**config.mk**
```make
export PLATFORM = asap7
export DESIGN_NAME = nco_gen
export DESIGN_NICKNAME = d
export VERILOG_FILES = /design/src/rtl/nco_gen.sv
export SDC_FILE = /design/constraint.sdc
export NUM_CORES = 1
export LEC_CHECK = 0
export ABC_CLOCK_PERIOD_IN_PS = 1322
export BUFFER_PORTS_ARGS = -buffer_cell BUFx2_ASAP7_75t_R
export CAP_MARGIN = 40
export CORE_MARGIN = 0.5
export CORE_UTILIZATION = 36
export CORNER = BC
export DETAILED_ROUTE_END_ITERATION = 8
export PLACE_DENSITY = 0.54
export REMOVE_ABC_BUFFERS = 1
export SYNTH_ARGS = -nofsm -noshare
export SYNTH_HDL_FRONTEND = slang
export SYNTH_SLANG_ARGS = --single-unit
```
**constraint.sdc**
```tcl
# times in ps, capacitances in fF
create_clock -name clk -period 1322 [get_ports clk]
set_input_delay 264.4 -clock clk [delete_from_list [all_inputs] [get_ports clk]]
set_output_delay 264.4 -clock clk [all_outputs]
set_load 1 [all_outputs]
```
**src/rtl/nco_gen.sv**
```systemverilog
// Purpose: phase-accumulator NCO with sine, cosine, square and sawtooth outputs and 8-bit amplitude scaling.
// Latency: en sampled at edge t -> sine/out_valid at edge t+2; back-to-back en gives one sample per cycle.
// Backpressure: none (free-running); FCW writes are held pending and applied at a phase wrap or sync_clr.
module nco_gen #(
    parameter int PHASE_W = 24,
    parameter int LUT_AW  = 8,
    parameter int OUT_W   = 20
) (
    input  logic                     clk,
    input  logic                     reset_n,
    input  logic                     en,
    input  logic                     fcw_wr,
    input  logic [PHASE_W-1:0]       fcw_in,
    input  logic                     sync_clr,
    input  logic [PHASE_W-1:0]       poff,
    input  logic [1:0]               mode,
    input  logic [7:0]               amp,
    output logic                     fcw_busy,
    output logic signed [OUT_W-1:0]  sine,
    output logic                     out_valid
);
    localparam int QW = LUT_AW - 2;
    localparam int QN = 2**QW;
    // Only the top bits of the offset phase are ever looked at downstream.
    localparam int PW = (OUT_W > LUT_AW) ? OUT_W : LUT_AW;
    localparam logic signed [OUT_W-1:0] FULL = {1'b0, {(OUT_W-1){1'b1}}};

    // Quarter-wave entry k, sampled at bin centres so the table folds symmetrically.
    function automatic logic [OUT_W-1:0] q_val(input int k);
        real ang;
        real v;
        ang = 2.0 * 3.14159265358979323846 * (real'(k) + 0.5) / real'(2**LUT_AW);
        v   = $sin(ang) * (2.0**(OUT_W-1) - 1.0);
        return OUT_W'($rtoi(v + 0.5));
    endfunction

    logic [OUT_W-1:0] w_qtab [QN];
    for (genvar gk = 0; gk < QN; gk++) begin : g_qtab
        assign w_qtab[gk] = q_val(gk);
    end

    logic [PHASE_W-1:0]       r_phase;
    logic [PHASE_W-1:0]       r_fcw_act;
    logic [PHASE_W-1:0]       r_fcw_pend;
    logic                     r_fcw_busy;
    logic [PW-1:0]            r_s1_p;
    logic [1:0]               r_s1_mode;
    logic [7:0]               r_s1_amp;
    logic                     r_s1_vld;
    logic signed [OUT_W-1:0]  r_s2_s;
    logic [7:0]               r_s2_amp;
    logic                     r_s2_vld;

    logic [PHASE_W:0]         w_sum;
    logic                     w_fcw_apply;
    logic [LUT_AW-1:0]        w_addr;
    logic [LUT_AW-1:0]        w_trig_a;
    logic [QW-1:0]            w_idx;
    logic [OUT_W-1:0]         w_mag;
    logic signed [OUT_W-1:0]  w_s;
    logic signed [OUT_W+9:0]  w_s_ext;
    logic signed [OUT_W+9:0]  w_g_ext;
    logic signed [OUT_W+9:0]  w_prod;

    assign fcw_busy = r_fcw_busy;

    // Next-phase sum and the decision to promote the pending FCW (wrap, idle accumulator, or clear).
    always_comb begin
        w_sum       = {1'b0, r_phase} + {1'b0, r_fcw_act};
        w_fcw_apply = r_fcw_busy & (sync_clr | (en & (w_sum[PHASE_W] | (r_fcw_act == '0))));
    end

    // Phase accumulator and FCW pending/active registers; a write in the same cycle as a promotion stays pending.
    always_ff @(posedge clk or negedge reset_n) begin
        if (!reset_n) begin
            r_phase    <= '0;
            r_fcw_act  <= '0;
            r_fcw_pend <= '0;
            r_fcw_busy <= 1'b0;
        end else begin
            if (sync_clr) begin
                r_phase <= '0;
            end else if (en) begin
                r_phase <= w_sum[PHASE_W-1:0];
            end
            if (w_fcw_apply) begin
                r_fcw_act <= r_fcw_pend;
            end
            if (fcw_wr) begin
                r_fcw_pend <= fcw_in;
                r_fcw_busy <= 1'b1;
            end else if (w_fcw_apply) begin
                r_fcw_busy <= 1'b0;
            end
        end
    end

    // Stage 1: capture offset phase (pre-increment) with the waveform controls that belong to this sample.
    always_ff @(posedge clk or negedge reset_n) begin
        if (!reset_n) begin
            r_s1_p    <= '0;
            r_s1_mode <= '0;
            r_s1_amp  <= '0;
            r_s1_vld  <= 1'b0;
        end else begin
            r_s1_vld <= en;
            if (en) begin
                r_s1_p    <= PW'((r_phase + poff) >> (PHASE_W - PW));
                r_s1_mode <= mode;
                r_s1_amp  <= amp;
            end
        end
    end

    // Waveform generation: quarter-wave fold for sine/cosine, sign of MSB for square, raw phase for saw.
    always_comb begin
        w_addr   = r_s1_p[PW-1 -: LUT_AW];
        w_trig_a = w_addr;
        if (r_s1_mode == 2'b01) begin
            w_trig_a = w_addr + LUT_AW'(QN);
        end
        w_idx = w_trig_a[QW-1:0] ^ {QW{w_trig_a[LUT_AW-2]}};
        w_mag = w_qtab[w_idx];
        case (r_s1_mode)
            2'b00, 2'b01: w_s = w_trig_a[LUT_AW-1] ? -$signed(w_mag) : $signed(w_mag);
            2'b10:        w_s = w_addr[LUT_AW-1] ? -FULL : FULL;
            default:      w_s = $signed(r_s1_p[PW-1 -: OUT_W]);
        endcase
    end

    // Stage 2: register the raw sample together with its amplitude.
    always_ff @(posedge clk or negedge reset_n) begin
        if (!reset_n) begin
            r_s2_s   <= '0;
            r_s2_amp <= '0;
            r_s2_vld <= 1'b0;
        end else begin
            r_s2_vld <= r_s1_vld;
            if (r_s1_vld) begin
                r_s2_s   <= w_s;
                r_s2_amp <= r_s1_amp;
            end
        end
    end

    // Amplitude scaling by (amp+1)/256; amp=255 is exact unity and the shift floors.
    always_comb begin
        w_s_ext = (OUT_W+10)'(r_s2_s);
        w_g_ext = (OUT_W+10)'({2'b00, r_s2_amp} + 10'd1);
        w_prod  = w_s_ext * w_g_ext;
    end

    // Stage 3: output register; sine only moves when a valid sample lands.
    always_ff @(posedge clk or negedge reset_n) begin
        if (!reset_n) begin
            sine      <= '0;
            out_valid <= 1'b0;
        end else begin
            out_valid <= r_s2_vld;
            if (r_s2_vld) begin
                sine <= OUT_W'(w_prod >>> 8);
            end
        end
    end
endmodule
```
**asap7_excerpts/config.mk**
```make
# Excerpt of asap7/config.mk
# A value set with ?= is a default, which the design's own settings replace.
export DONT_USE_CELLS          = *x1p*_ASAP7* *xp*_ASAP7*
export DONT_USE_CELLS          += SDF* ICG*
export IO_PLACER_H             ?= M4
export IO_PLACER_V             ?= M5
export MIN_ROUTING_LAYER       ?= M2
export MIN_CLK_ROUTING_LAYER   ?= M4
export MAX_ROUTING_LAYER       ?= M7
```
**asap7_excerpts/tech.lef**
```lef
# Excerpt of asap7/lef/asap7_tech_1x_201209.lef
LAYER M1
  TYPE ROUTING ;
  DIRECTION VERTICAL ;
  PITCH 0.036 ;
  WIDTH 0.018 ;
END M1
LAYER M2
  TYPE ROUTING ;
  DIRECTION HORIZONTAL ;
  WIDTH 0.018 ;
  PITCH 0.045 0.036 ;
END M2
LAYER M3
  TYPE ROUTING ;
  DIRECTION VERTICAL ;
  PITCH 0.036 ;
  WIDTH 0.018 ;
END M3
LAYER M4
  TYPE ROUTING ;
  DIRECTION HORIZONTAL ;
  PITCH 0.048 ;
  WIDTH 0.024 ;
END M4
LAYER M5
  TYPE ROUTING ;
  DIRECTION VERTICAL ;
  PITCH 0.048 ;
  WIDTH 0.024 ;
END M5
LAYER M6
  TYPE ROUTING ;
  DIRECTION HORIZONTAL ;
  PITCH 0.064 ;
  WIDTH 0.032 ;
END M6
LAYER M7
  TYPE ROUTING ;
  DIRECTION VERTICAL ;
  PITCH 0.064 ;
  WIDTH 0.032 ;
  TYPE ROUTING ;
  DIRECTION VERTICAL ;
END M7
# Excerpt of asap7/lef/asap7sc7p5t_28_R_1x_220121a.lef
SITE asap7sc7p5t
  CLASS CORE ;
  SIZE 0.054 BY 0.270 ;
END asap7sc7p5t
```
**asap7_excerpts/setRC.tcl**
```tcl
# Excerpt of asap7/setRC.tcl
# Resistance in kohm and capacitance in fF, per um of wire. Final timing uses extracted values instead.
set_layer_rc -layer M2 -resistance 4.62311E-02 -capacitance 1.84542E-01
set_layer_rc -layer M3 -resistance 3.63251E-02 -capacitance 1.53955E-01
set_layer_rc -layer M4 -resistance 2.03083E-02 -capacitance 1.89434E-01
set_layer_rc -layer M5 -resistance 1.93005E-02 -capacitance 1.71593E-01
set_layer_rc -layer M6 -resistance 1.18619E-02 -capacitance 1.76146E-01
set_layer_rc -layer M7 -resistance 1.25311E-02 -capacitance 1.47030E-01
set_wire_rc -signal -resistance 3.23151E-02 -capacitance 1.73323E-01
set_wire_rc -clock -resistance 5.13971E-02 -capacitance 1.44549E-01
```
**asap7_excerpts/cells.lib**
```liberty
/* Parts of the Liberty data used for synthesis and timing (excerpt, values as in the source). It
   holds, for a selection of cell families, the type with the most total area after synthesis of run
   1. Some cells of the worst setup path after synthesis of run 1 are included. Some of that path's
   arcs have their delay table, with only the index points near the path's slews and loads. Where
   several tables fit an arc's edges, the slowest sets its delay; tables that set no delay on this
   path are left out. The other tables are samples, cut to their first index points. All files have
   the units and conditions of the first. Other cells, attributes and tables are omitted. */
/* asap7/lib/NLDM/asap7sc7p5t_AO_RVT_FF_nldm_211120.lib.gz */
library (asap7sc7p5t_AO_RVT_FF_nldm_211120) {
  delay_model : table_lookup;
  capacitive_load_unit (1,ff);
  leakage_power_unit : "1pW";
  time_unit : "1ps";
  voltage_unit : "1V";
  nom_temperature : 0;
  nom_voltage : 0.77;
  operating_conditions (PVT_0P77V_0C) {
    process : 1;
    temperature : 0;
    voltage : 0.77;
  }
  lu_table_template (delay_template_7x7_x1) {
    variable_1 : input_net_transition;
    variable_2 : total_output_net_capacitance;
  }
  cell (AO21x1_ASAP7_75t_R) {
    area : 0.08748;
    pin (Y) {
      direction : output;
      function : "(A1 * A2) + (B)";
      timing () {
        related_pin : "A2";
        timing_sense : positive_unate;
        timing_type : combinational;
        cell_rise (delay_template_7x7_x1) {
          index_1 ("5, 10");
          index_2 ("0.72, 1.44");
          values ( \
            "12.3905, 14.6609", \
            "13.773, 16.0403" \
          );
        }
      }
    }
    pin (A1) {
      direction : input;
      capacitance : 0.620008;
    }
    pin (A2) {
      direction : input;
      capacitance : 0.634173;
    }
    pin (B) {
      direction : input;
      capacitance : 0.634463;
    }
  }
}
/* asap7/lib/NLDM/asap7sc7p5t_INVBUF_RVT_FF_nldm_220122.lib.gz */
library (asap7sc7p5t_INVBUF_RVT_FF_nldm_211120) {
  lu_table_template (delay_template_7x7_x1) {
    variable_1 : input_net_transition;
    variable_2 : total_output_net_capacitance;
  }
  cell (BUFx2_ASAP7_75t_R) {
    area : 0.0729;
    pin (Y) {
      direction : output;
      function : "A";
      timing () {
        related_pin : "A";
        timing_sense : positive_unate;
        timing_type : combinational;
        cell_fall (delay_template_7x7_x1) {
          index_1 ("5, 10");
          index_2 ("2.88, 5.76");
          values ( \
            "15.6055, 19.421", \
            "17.2451, 21.0313" \
          );
        }
      }
    }
    pin (A) {
      direction : input;
      capacitance : 0.577042;
    }
  }
}
/* asap7/lib/NLDM/asap7sc7p5t_SIMPLE_RVT_FF_nldm_211120.lib.gz */
library (asap7sc7p5t_SIMPLE_RVT_FF_nldm_250407) {
  lu_table_template (delay_template_7x7) {
    variable_1 : input_net_transition;
    variable_2 : total_output_net_capacitance;
  }
  power_lut_template (power_template_7x7) {
    variable_1 : input_transition_time;
    variable_2 : total_output_net_capacitance;
  }
  cell (FAx1_ASAP7_75t_R) {
    area : 0.20412;
    cell_leakage_power : 145.43;
    leakage_power () {
      value : 145.43;
    }
    pin (CON) {
      direction : output;
      function : "(!A * !B) + (!A * !CI) + (!B * !CI)";
      internal_power () {
        related_pin : "CI";
        rise_power (power_template_7x7) {
          index_1 ("5, 10");
          index_2 ("0.72, 1.44, 2.88");
          values ( \
            "0.563796, 0.567679, 0.570539", \
            "0.555499, 0.561588, 0.566847" \
          );
        }
      }
    }
    pin (SN) {
      direction : output;
      function : "(A * B * !CI) + (A * !B * CI) + (!A * B * CI) + (!A * !B * !CI)";
      timing () {
        related_pin : "CON";
        timing_sense : negative_unate;
        timing_type : combinational_rise;
        when : "(!A * !B * CI)";
        cell_rise (delay_template_7x7) {
          index_1 ("20, 40");
          index_2 ("0.72, 1.44, 2.88");
          values ( \
            "12.8218, 16.15, 21.8342", \
            "16.6515, 21.0538, 28.2091" \
          );
        }
      }
    }
    pin (A) {
      direction : input;
      capacitance : 2.04328;
    }
    pin (B) {
      direction : input;
      capacitance : 2.24198;
    }
    pin (CI) {
      direction : input;
      capacitance : 1.65129;
    }
  }
  cell (NOR2x1_ASAP7_75t_R) {
    area : 0.08748;
    cell_leakage_power : 45.8729;
    leakage_power () {
      value : 45.8729;
    }
    pin (Y) {
      direction : output;
      function : "(!A * !B)";
    }
    pin (A) {
      direction : input;
      capacitance : 1.08944;
    }
    pin (B) {
      direction : input;
      capacitance : 1.10419;
    }
  }
  cell (XNOR2x2_ASAP7_75t_R) {
    area : 0.16038;
    pin (Y) {
      direction : output;
      function : "(A * B) + (!A * !B)";
      timing () {
        related_pin : "B";
        timing_sense : non_unate;
        timing_type : combinational;
        cell_rise (delay_template_7x7) {
          index_1 ("5, 10, 20, 40");
          index_2 ("1.44, 2.88, 5.76");
          values ( \
            "20.2804, 22.5535, 26.6155", \
            "21.748, 24.0141, 28.081", \
            "24.3823, 26.647, 30.717", \
            "27.984, 30.251, 34.3231" \
          );
        }
      }
    }
    pin (A) {
      direction : input;
      capacitance : 1.08224;
    }
    pin (B) {
      direction : input;
      capacitance : 1.01434;
    }
  }
}
/* asap7/lib/NLDM/asap7sc7p5t_SEQ_RVT_FF_nldm_220123.lib */
library (asap7sc7p5t_SEQ_RVT_FF_nldm_220123) {
  power_lut_template (passive_power_template_7x1) {
    variable_1 : input_transition_time;
  }
  cell (DFFASRHQNx1_ASAP7_75t_R) {
    area : 0.37908;
    leakage_power () {
      value : 190.671;
    }
    pin (QN) {
      direction : output;
      function : "IQN";
    }
    pin (CLK) {
      direction : input;
      capacitance : 0.503152;
      internal_power () {
        when : "(!D * !RESETN * !SETN * !QN)";
        rise_power (passive_power_template_7x1) {
          index_1 ("5, 10, 20");
          values ( \
            "0.3345, 0.32966, 0.324972" \
          );
        }
      }
    }
    pin (D) {
      direction : input;
      capacitance : 0.623429;
    }
    pin (RESETN) {
      direction : input;
      capacitance : 0.802909;
    }
    pin (SETN) {
      direction : input;
      capacitance : 1.16446;
    }
    ff (IQN,IQNN) {
      clear : "!SETN";
      clocked_on : "CLK";
      next_state : "!D";
      preset : "!RESETN";
    }
  }
}
```
# Use of the excerpt's cells after synthesis of run 1
synth_cells_by_type:
  columns: ["lib_cell", "count", "area_um2"]
  rows:
  - ["DFFASRHQNx1", 154, 58.378]
  - ["FAx1", 119, 24.290]
  - ["NOR2x1", 180, 15.746]
  - ["AO21x1", 179, 15.659]
  - ["XNOR2x2", 90, 14.434]
  - ["BUFx2", 146, 10.643]
  - ["types not in the excerpt (46)", 1187, 117.004]
  - ["total", 2055, 256.156]

# Slew, load and delay along the worst setup path after synthesis of run 1
# Ideal clock, no wire load.
synth_launch:
  path_kind: "reg-to-reg"
  launch_clk_at_ps: 0.0
synth_arcs:
  columns: ["lib_cell", "pins", "edge_in_out", "input_transition_ps", "fanout", "load_cap_fF", "cell_delay_ps"]
  rows:
  - ["DFFASRHQNx1", "CLK -> QN", "rise -> fall", 0.0, 5, 4.95, 52.1]
  - ["OR4x1", "A -> Y", "fall -> fall", 36.6, 7, 4.99, 43.1]
  - ["OR3x1", "C -> Y", "fall -> fall", 31.0, 1, 0.58, 23.2]
  - ["BUFx2", "A -> Y", "fall -> fall", 8.3, 8, 5.75, 20.5]
  - ["XNOR2x2", "B -> Y", "fall -> rise", 17.3, 2, 1.65, 24.0]
  - ["BUFx2", "A -> Y", "rise -> rise", 9.7, 10, 9.45, 25.7]
  - ["BUFx2", "A -> Y", "rise -> rise", 30.8, 10, 11.04, 32.7]
  - ["NOR2x1", "B -> Y", "rise -> fall", 35.7, 1, 1.65, 14.6]
  - ["FAx1", "CI -> SN", "fall -> rise", 17.9, 2, 1.76, 41.7]
  - ["XNOR2x2", "A -> Y", "rise -> fall", 43.3, 1, 2.24, 33.3]
  - ["FAx1", "B -> CON", "fall -> rise", 11.2, 1, 0.68, 16.5]
  - ["FAx1", "CON -> SN", "rise -> fall", 25.6, 1, 0.68, 11.6]
  - ["INVx1", "A -> Y", "fall -> rise", 19.4, 1, 2.24, 13.9]
  - ["FAx1", "B -> CON", "rise -> fall", 17.9, 1, 2.24, 22.2]
  - ["FAx1", "CON -> SN", "fall -> rise", 31.5, 1, 1.65, 19.9]
  - ["FAx1", "CI -> SN", "rise -> fall", 41.1, 4, 4.15, 80.4]
  - ["AND2x2", "B -> Y", "fall -> fall", 74.4, 1, 1.08, 28.8]
  - ["MAJx2", "C -> Y", "fall -> fall", 8.7, 3, 2.60, 22.5]
  - ["AO21x1", "B -> Y", "fall -> fall", 12.7, 1, 0.63, 16.4]
  - ["AO21x1", "A2 -> Y", "fall -> fall", 6.8, 1, 1.08, 15.1]
  - ["MAJx2", "C -> Y", "fall -> fall", 8.9, 1, 1.08, 19.9]
  - ["MAJx2", "C -> Y", "fall -> fall", 9.3, 1, 0.63, 19.2]
  - ["AO21x1", "B -> Y", "fall -> fall", 8.0, 1, 0.92, 16.2]
  - ["XNOR2x2", "B -> Y", "fall -> rise", 8.2, 1, 0.63, 19.9]
  - ["AO21x1", "A2 -> Y", "rise -> rise", 6.6, 1, 0.62, 12.5]
synth_capture:
  arrival_ps: 646.1
  required_time_ps: 1307.3
  path_slack_ps: 661.2

==> results of run 1 <==
critical path, cell delays in order, from the launching register on:
cell	delay, ps
DFFASRHQNx1	77
OR4x1	53
OR3x1	57
XNOR2x2	60
NOR2x1	21
FAx1	46
XNOR2x2	34
FAx1	29
INVx1	14
FAx1	43
FAx1	110
MAJx2	44
AO21x1	15
AO21x1	15
MAJx2	21
MAJx2	20
AO21x1	17
XNOR2x2	20
AO21x1	13
cell usage after synthesis, drive strengths merged, types with 7 or more instances:
master / count / area, µm²
INV: 249 / 10.9
NOR2: 181 / 15.9
AO21: 180 / 15.8
BUF: 161 / 12.3
DFFASRHQN: 154 / 58.4
OA21: 124 / 12.7
FA: 119 / 24.3
AND2: 108 / 9.45
XNOR2: 93 / 15.0
NAND2: 86 / 7.52
XOR2: 78 / 12.6
MAJ: 66 / 8.66
AOI21: 60 / 7.00
AND3: 55 / 4.83
OR3: 53 / 4.65
OR2: 50 / 4.37
OA211: 48 / 5.60
OAI21: 29 / 3.38
AO32: 27 / 3.15
AO221: 26 / 3.79
AO22: 17 / 2.25
AND4: 16 / 1.65
AOI22: 15 / 2.19
NOR3: 8 / 1.28
OR4: 7 / 0.714
state kept, by name (all words and copies together) (netlist names):
register,cells
r_s2_amp,8
r_s1_mode,2
r_fcw_pend,24
out_valid,1
sine,20
r_s2_vld,1
fcw_busy,1
r_s1_amp,8
r_s2_s,20
r_s1_p,20
r_s1_vld,1
r_phase,24
r_fcw_act,24
per-layer routing:
metal | global-route usage | vias to the layer above | wire, µm | part of all wire
M7 | 0 | - | 0 | 0
M6 | 0 | 0 | 0 | 0
M5 | 0.0158 | 0 | 94 | 0.018
M4 | 0.0176 | 83 | 339 | 0.064
M3 | 0.184 | 778 | 2820 | 0.53
M2 | 0.195 | 10233 | 2060 | 0.39
M1 | - | 6637 | - | -
how the worst max path moves through the flow:
stage               endpoint
floorplan           sine[19]
global placement    sine[19]
detailed placement  sine[19]
CTS                 sine[19]
global route        sine[19]
finish              sine[19]
kinds of logic after synthesis:
kind of cell             Yosys count
AO/OA/AOI/OAI                    563
XOR/XNOR                         171
adder cells (fa/ha/maj)          185
buffers and inverters            410
flip-flops                       154
other                              1
AND/OR/NAND/NOR                  571
area by class of cell:
type	count	area [µm²]	share of cell area
Timing Repair Buffer	95	8.21	0.0299
Multi-Input combinational cell	1490	175	0.635
Inverter	249	10.9	0.0397
Clock buffer	20	5.85	0.0213
Sequential cell	154	58.4	0.212
Tie cell	154	6.74	0.0245
Clock inverter	12	3.06	0.0111
Tap cell	246	7.17	0.0261
stage by stage:
stage | util | setup slack [ps]
finish | 0.390 | 580
global placement | 0.375 | 595
CTS | 0.389 | 578
detailed placement | 0.377 | 590
floorplan | - | 640
global route | 0.390 | 549
==> impl_metrics.yaml, run 1 <==
floorplanning:
  die_h_um: 27.7
  rows: 98
  io_pins: 85
  die_x_um: 27.7
  fp.coreArea_um2: 704
  die_area_um2: 766
  start_util: 0.364
status:
  status: "finished clean"
cts:
  clockRootBuffer: "BUFx8"
  ctsHoldBuffers: 0
  insertion_delay_ps: 64
  clockBufferDepth: 2
  numCtsBuffers: 17
  cts_tree: "done"
  clkTransAtPathRegs_ps: 13
  cts_resized: 0
  cts_sinks: 154
  post_cts.repair.setup_buffers: 0
  htreeDepth: 4
synth:
  seq_area_frac_synth: 0.228
  synthArstFlopShare: 1.00
  synth-seq-cells: 154
  avgSynthCellArea_um2: 0.125
  synth_adder_area_share: 0.129
  synthFlopType: "DFFASRHQNx1"
  synth_area_um2: 256
  synth_compound_area_frac: 0.245
  yosysWarnings: 1
  yosys.area_share.simple: 0.200
  synthDistinctLibCells: 52
  synth_comb_area_leader: "compound AO/OA/AOI/OAI gates"
  synthXorXnorAreaFrac: 0.107
  synthCells: 2055
critical_path:
  start_kind: "register"
  r2r_cells: 18
  rr_startpoint: "r_s2_amp[0]"
  critPathKind: "reg2reg"
  critPathCaptureType: "register"
  crit_start: "r_s2_amp[0]"
  cp.required_ps: 1368
  r2r-end: "sine[19]"
  crit_path_max_fanout: 20
  critPathArrivalTime_ps: 788
  reg2reg_slack_ps: 580
placement:
  gp_routability_congestion: 0.565
  post-place-cells: 2386
  portBuffers: 84
  placed_cell_area_um2: 265
  dp_hpwl_um: 4070
job:
  drv_cap: 0
finish:
  most-common-layout-cells: "248 x INVx1, 180 x NOR2x1, 179 x AO21x1"
  layout.nets: 2343
  diodes: 0
  final_common_cell: "INVx1"
  design_area_um2: 275
  stdcell_count: 2420
  nFillCells: 3584
  flow.area_growth_from_synthesis_pct: 7.29
  layout-drive-gt1-share: 0.333
routing:
  vias_per_cell: 7.33
  wl_um: 5320
  ant_nets: 0
  drc: 0
  drt_iter0_drc: 505
  first_pass_iters: 4
  routedWlPerCell_um: 2.20
  vias: 17731
sta:
  setup-violations-final: 0
  finalMaxSlewViolations: 0
  setup_tns_ps: 0
  min_period_over_period: 0.561
  grt_setup_unrepaired: "no"
  finClkSkew_ps: 6.36
  whs_ps: 37.3
  slew_headroom: 0.449
  finalCriticalPeriod_ps: 742
  hold_viol: 0
  fmax_mhz: 1350
  worstMarginPinSlew_ps: 176
grt:
  grt_max_degree: 55
  grtUsageTotal: 0.0851
  grt_pass1_wl_um: 8480
  first_global_vias: 16502
  gr-total-overflow: 0
hold_path:
  hold_path_depth: 1
  worstHoldEndpoint: "r_s2_amp[2]"
  hp-start: "r_s1_amp[2]"
  hold_path.class: "reg2reg"
Power of run 1 is left out: the tool's default activity adds up to more than one toggle a clock period on the data nets, which glitch-free logic cannot reach.
==> run 2: changes to the inputs <==
Settings changed: ABC_CLOCK_PERIOD_IN_PS 1322 to 618, PLACE_DENSITY 0.54 to 0.55.
Clock period 1322 ps to 618 ps, I/O delays scaled along.
==> impl_metrics.yaml, run 2 (same netlist as run 1, synthesis figures left out) <==
sta:
  hold_viol: 0
  min_period_over_period: 0.979
  setup-violations-final: 0
  finalMaxSlewViolations: 0
  setup_tns_ps: 0
  grt_setup_unrepaired: "yes"
  finClkSkew_ps: 7.69
  finalCriticalPeriod_ps: 605
  worstMarginPinSlew_ps: 184
  whs_ps: 37.0
  slew_headroom: 0.425
  fmax_mhz: 1650
finish:
  most-common-layout-cells: "248 x INVx1, 179 x AO21x1, 176 x NOR2x1"
  flow.area_growth_from_synthesis_pct: 10.2
  layout.nets: 2425
  design_area_um2: 282
  stdcell_count: 2502
  top_regs: "r_fcw_act: 24 flops, r_fcw_pend: 24 flops, r_phase: 24 flops"
  layout-drive-gt1-share: 0.360
  final_common_cell: "INVx1"
  diodes: 0
placement:
  gp_routability_congestion: 0.574
  placed_cell_area_um2: 269
  post-place-cells: 2430
  dp_hpwl_um: 4150
  portBuffers: 84
hold_path:
  hold_path_depth: 1
  hold_path.class: "reg2reg"
critical_path:
  critPathKind: "reg2reg"
  cp.required_ps: 664
  r2r_cells: 20
  start_kind: "register"
  crit_path_max_fanout: 16
  critPathArrivalTime_ps: 651
  critPathCaptureType: "register"
cts:
  numCtsBuffers: 17
  insertion_delay_ps: 65
  clkTransAtPathRegs_ps: 11
  cts_tree: "done"
  ctsHoldBuffers: 0
  htreeDepth: 4
  clockBufferDepth: 2
  clockRootBuffer: "BUFx8"
  cts_sinks: 154
job:
  drv_cap: 0
routing:
  routedWlPerCell_um: 2.14
  vias: 18074
  drt_iter0_drc: 505
  drc: 0
  vias_per_cell: 7.22
  first_pass_iters: 4
  ant_nets: 0
  wl_um: 5350
grt:
  grt.m2_usage: 0.197
  first_global_vias: 16654
  grt_pass1_wl_um: 8510
  grtUsagem4: 0.0182
  grtUsageTotal: 0.0849
  gr-total-overflow: 0
  grt_max_degree: 80
  m3_usage: 0.183
  grt-busiest-layer: "M2"
status:
  status: "finished clean"
floorplanning:
  rows: 98
  die_x_um: 27.7
  start_util: 0.364
  die_area_um2: 766
  die_h_um: 27.7
  io_pins: 85
  fp.coreArea_um2: 704
==> run 2: changes by cell type in the layout (fill, tap and decap cells not counted), moves of 2 or more <==
cell	delta
NOR2x2	+4
BUFx3	+76
NOR2x1	-4
NAND2x2	+2
NAND2x1	-2
BUFx6f	+10
BUFx16f	-2
==> run 2: timing repair <==
action,4_1_cts,5_1_grt
gates resized for setup,0,11
pin swaps,7,43
cloned,0,0
endpoints found under the setup margin,7,8
setup buffers,11,28
==> run 2: critical path: stages, from the launching register on <==
cell	delay, ps
DFFASRHQNx1	49
OR4x2	41
OR3x1	27
BUFx3	26
OR2x2	31
AND2x2	19
OR2x2	22
OAI21x1	15
XOR2x2	30
FAx1	28
INVx1	14
FAx1	42
FAx1	66
OA211x2	47
AO21x1	19
AO21x1	18
MAJx2	20
MAJx2	20
AO21x1	16
XNOR2x2	20
AO21x1	13
==> run 2: cell type report <==
class	instances	area, µm²
sequential	154	58.4
clock inverter	11	3.02
inverter	249	10.9
tap	246	7.17
tie	154	6.74
clock buffer	21	6.08
fill	3580	422
multi-input combinational	1490	175
timing repair buffer	177	15.1
==> run 2: routing by layer <==
| metal | wire (µm) | vias up |
|---|---|---|
| M4 | 370 | 56 |
| M6 | 0 | 0 |
| M5 | 83 | 0 |
| M1 | - | 6796 |
| M3 | 2840 | 842 |
| M7 | 0 | - |
| M2 | 2050 | 10380 |
==> run 2: metrics by stage <==
stage / util / setup slack (ps)
global placement: 0.382 / 3.45
finish: 0.401 / 13.0
detailed placement: 0.382 / -2.27
CTS: 0.396 / 0.220
floorplan: - / -63.9
global route: 0.401 / -8.91
==> run 2: worst paths after layout <==
| path | startpoint | to | slack, ps |
|---|---|---|---|
| worst max-delay path | r_s2_amp[2] | sine[19] | 13 |
| worst min-delay path | r_s1_amp[2] | r_s2_amp[2] | 37 |
| worst max register to register | r_s2_amp[2] | sine[19] | 13 |
| worst min register to register | r_s1_amp[2] | r_s2_amp[2] | 37 |
| max in group asynchronous | reset_n | r_phase[21] | 429 |
| min in group asynchronous | reset_n | sine[2] | 70 |
Power of run 2 is left out for the same reason.
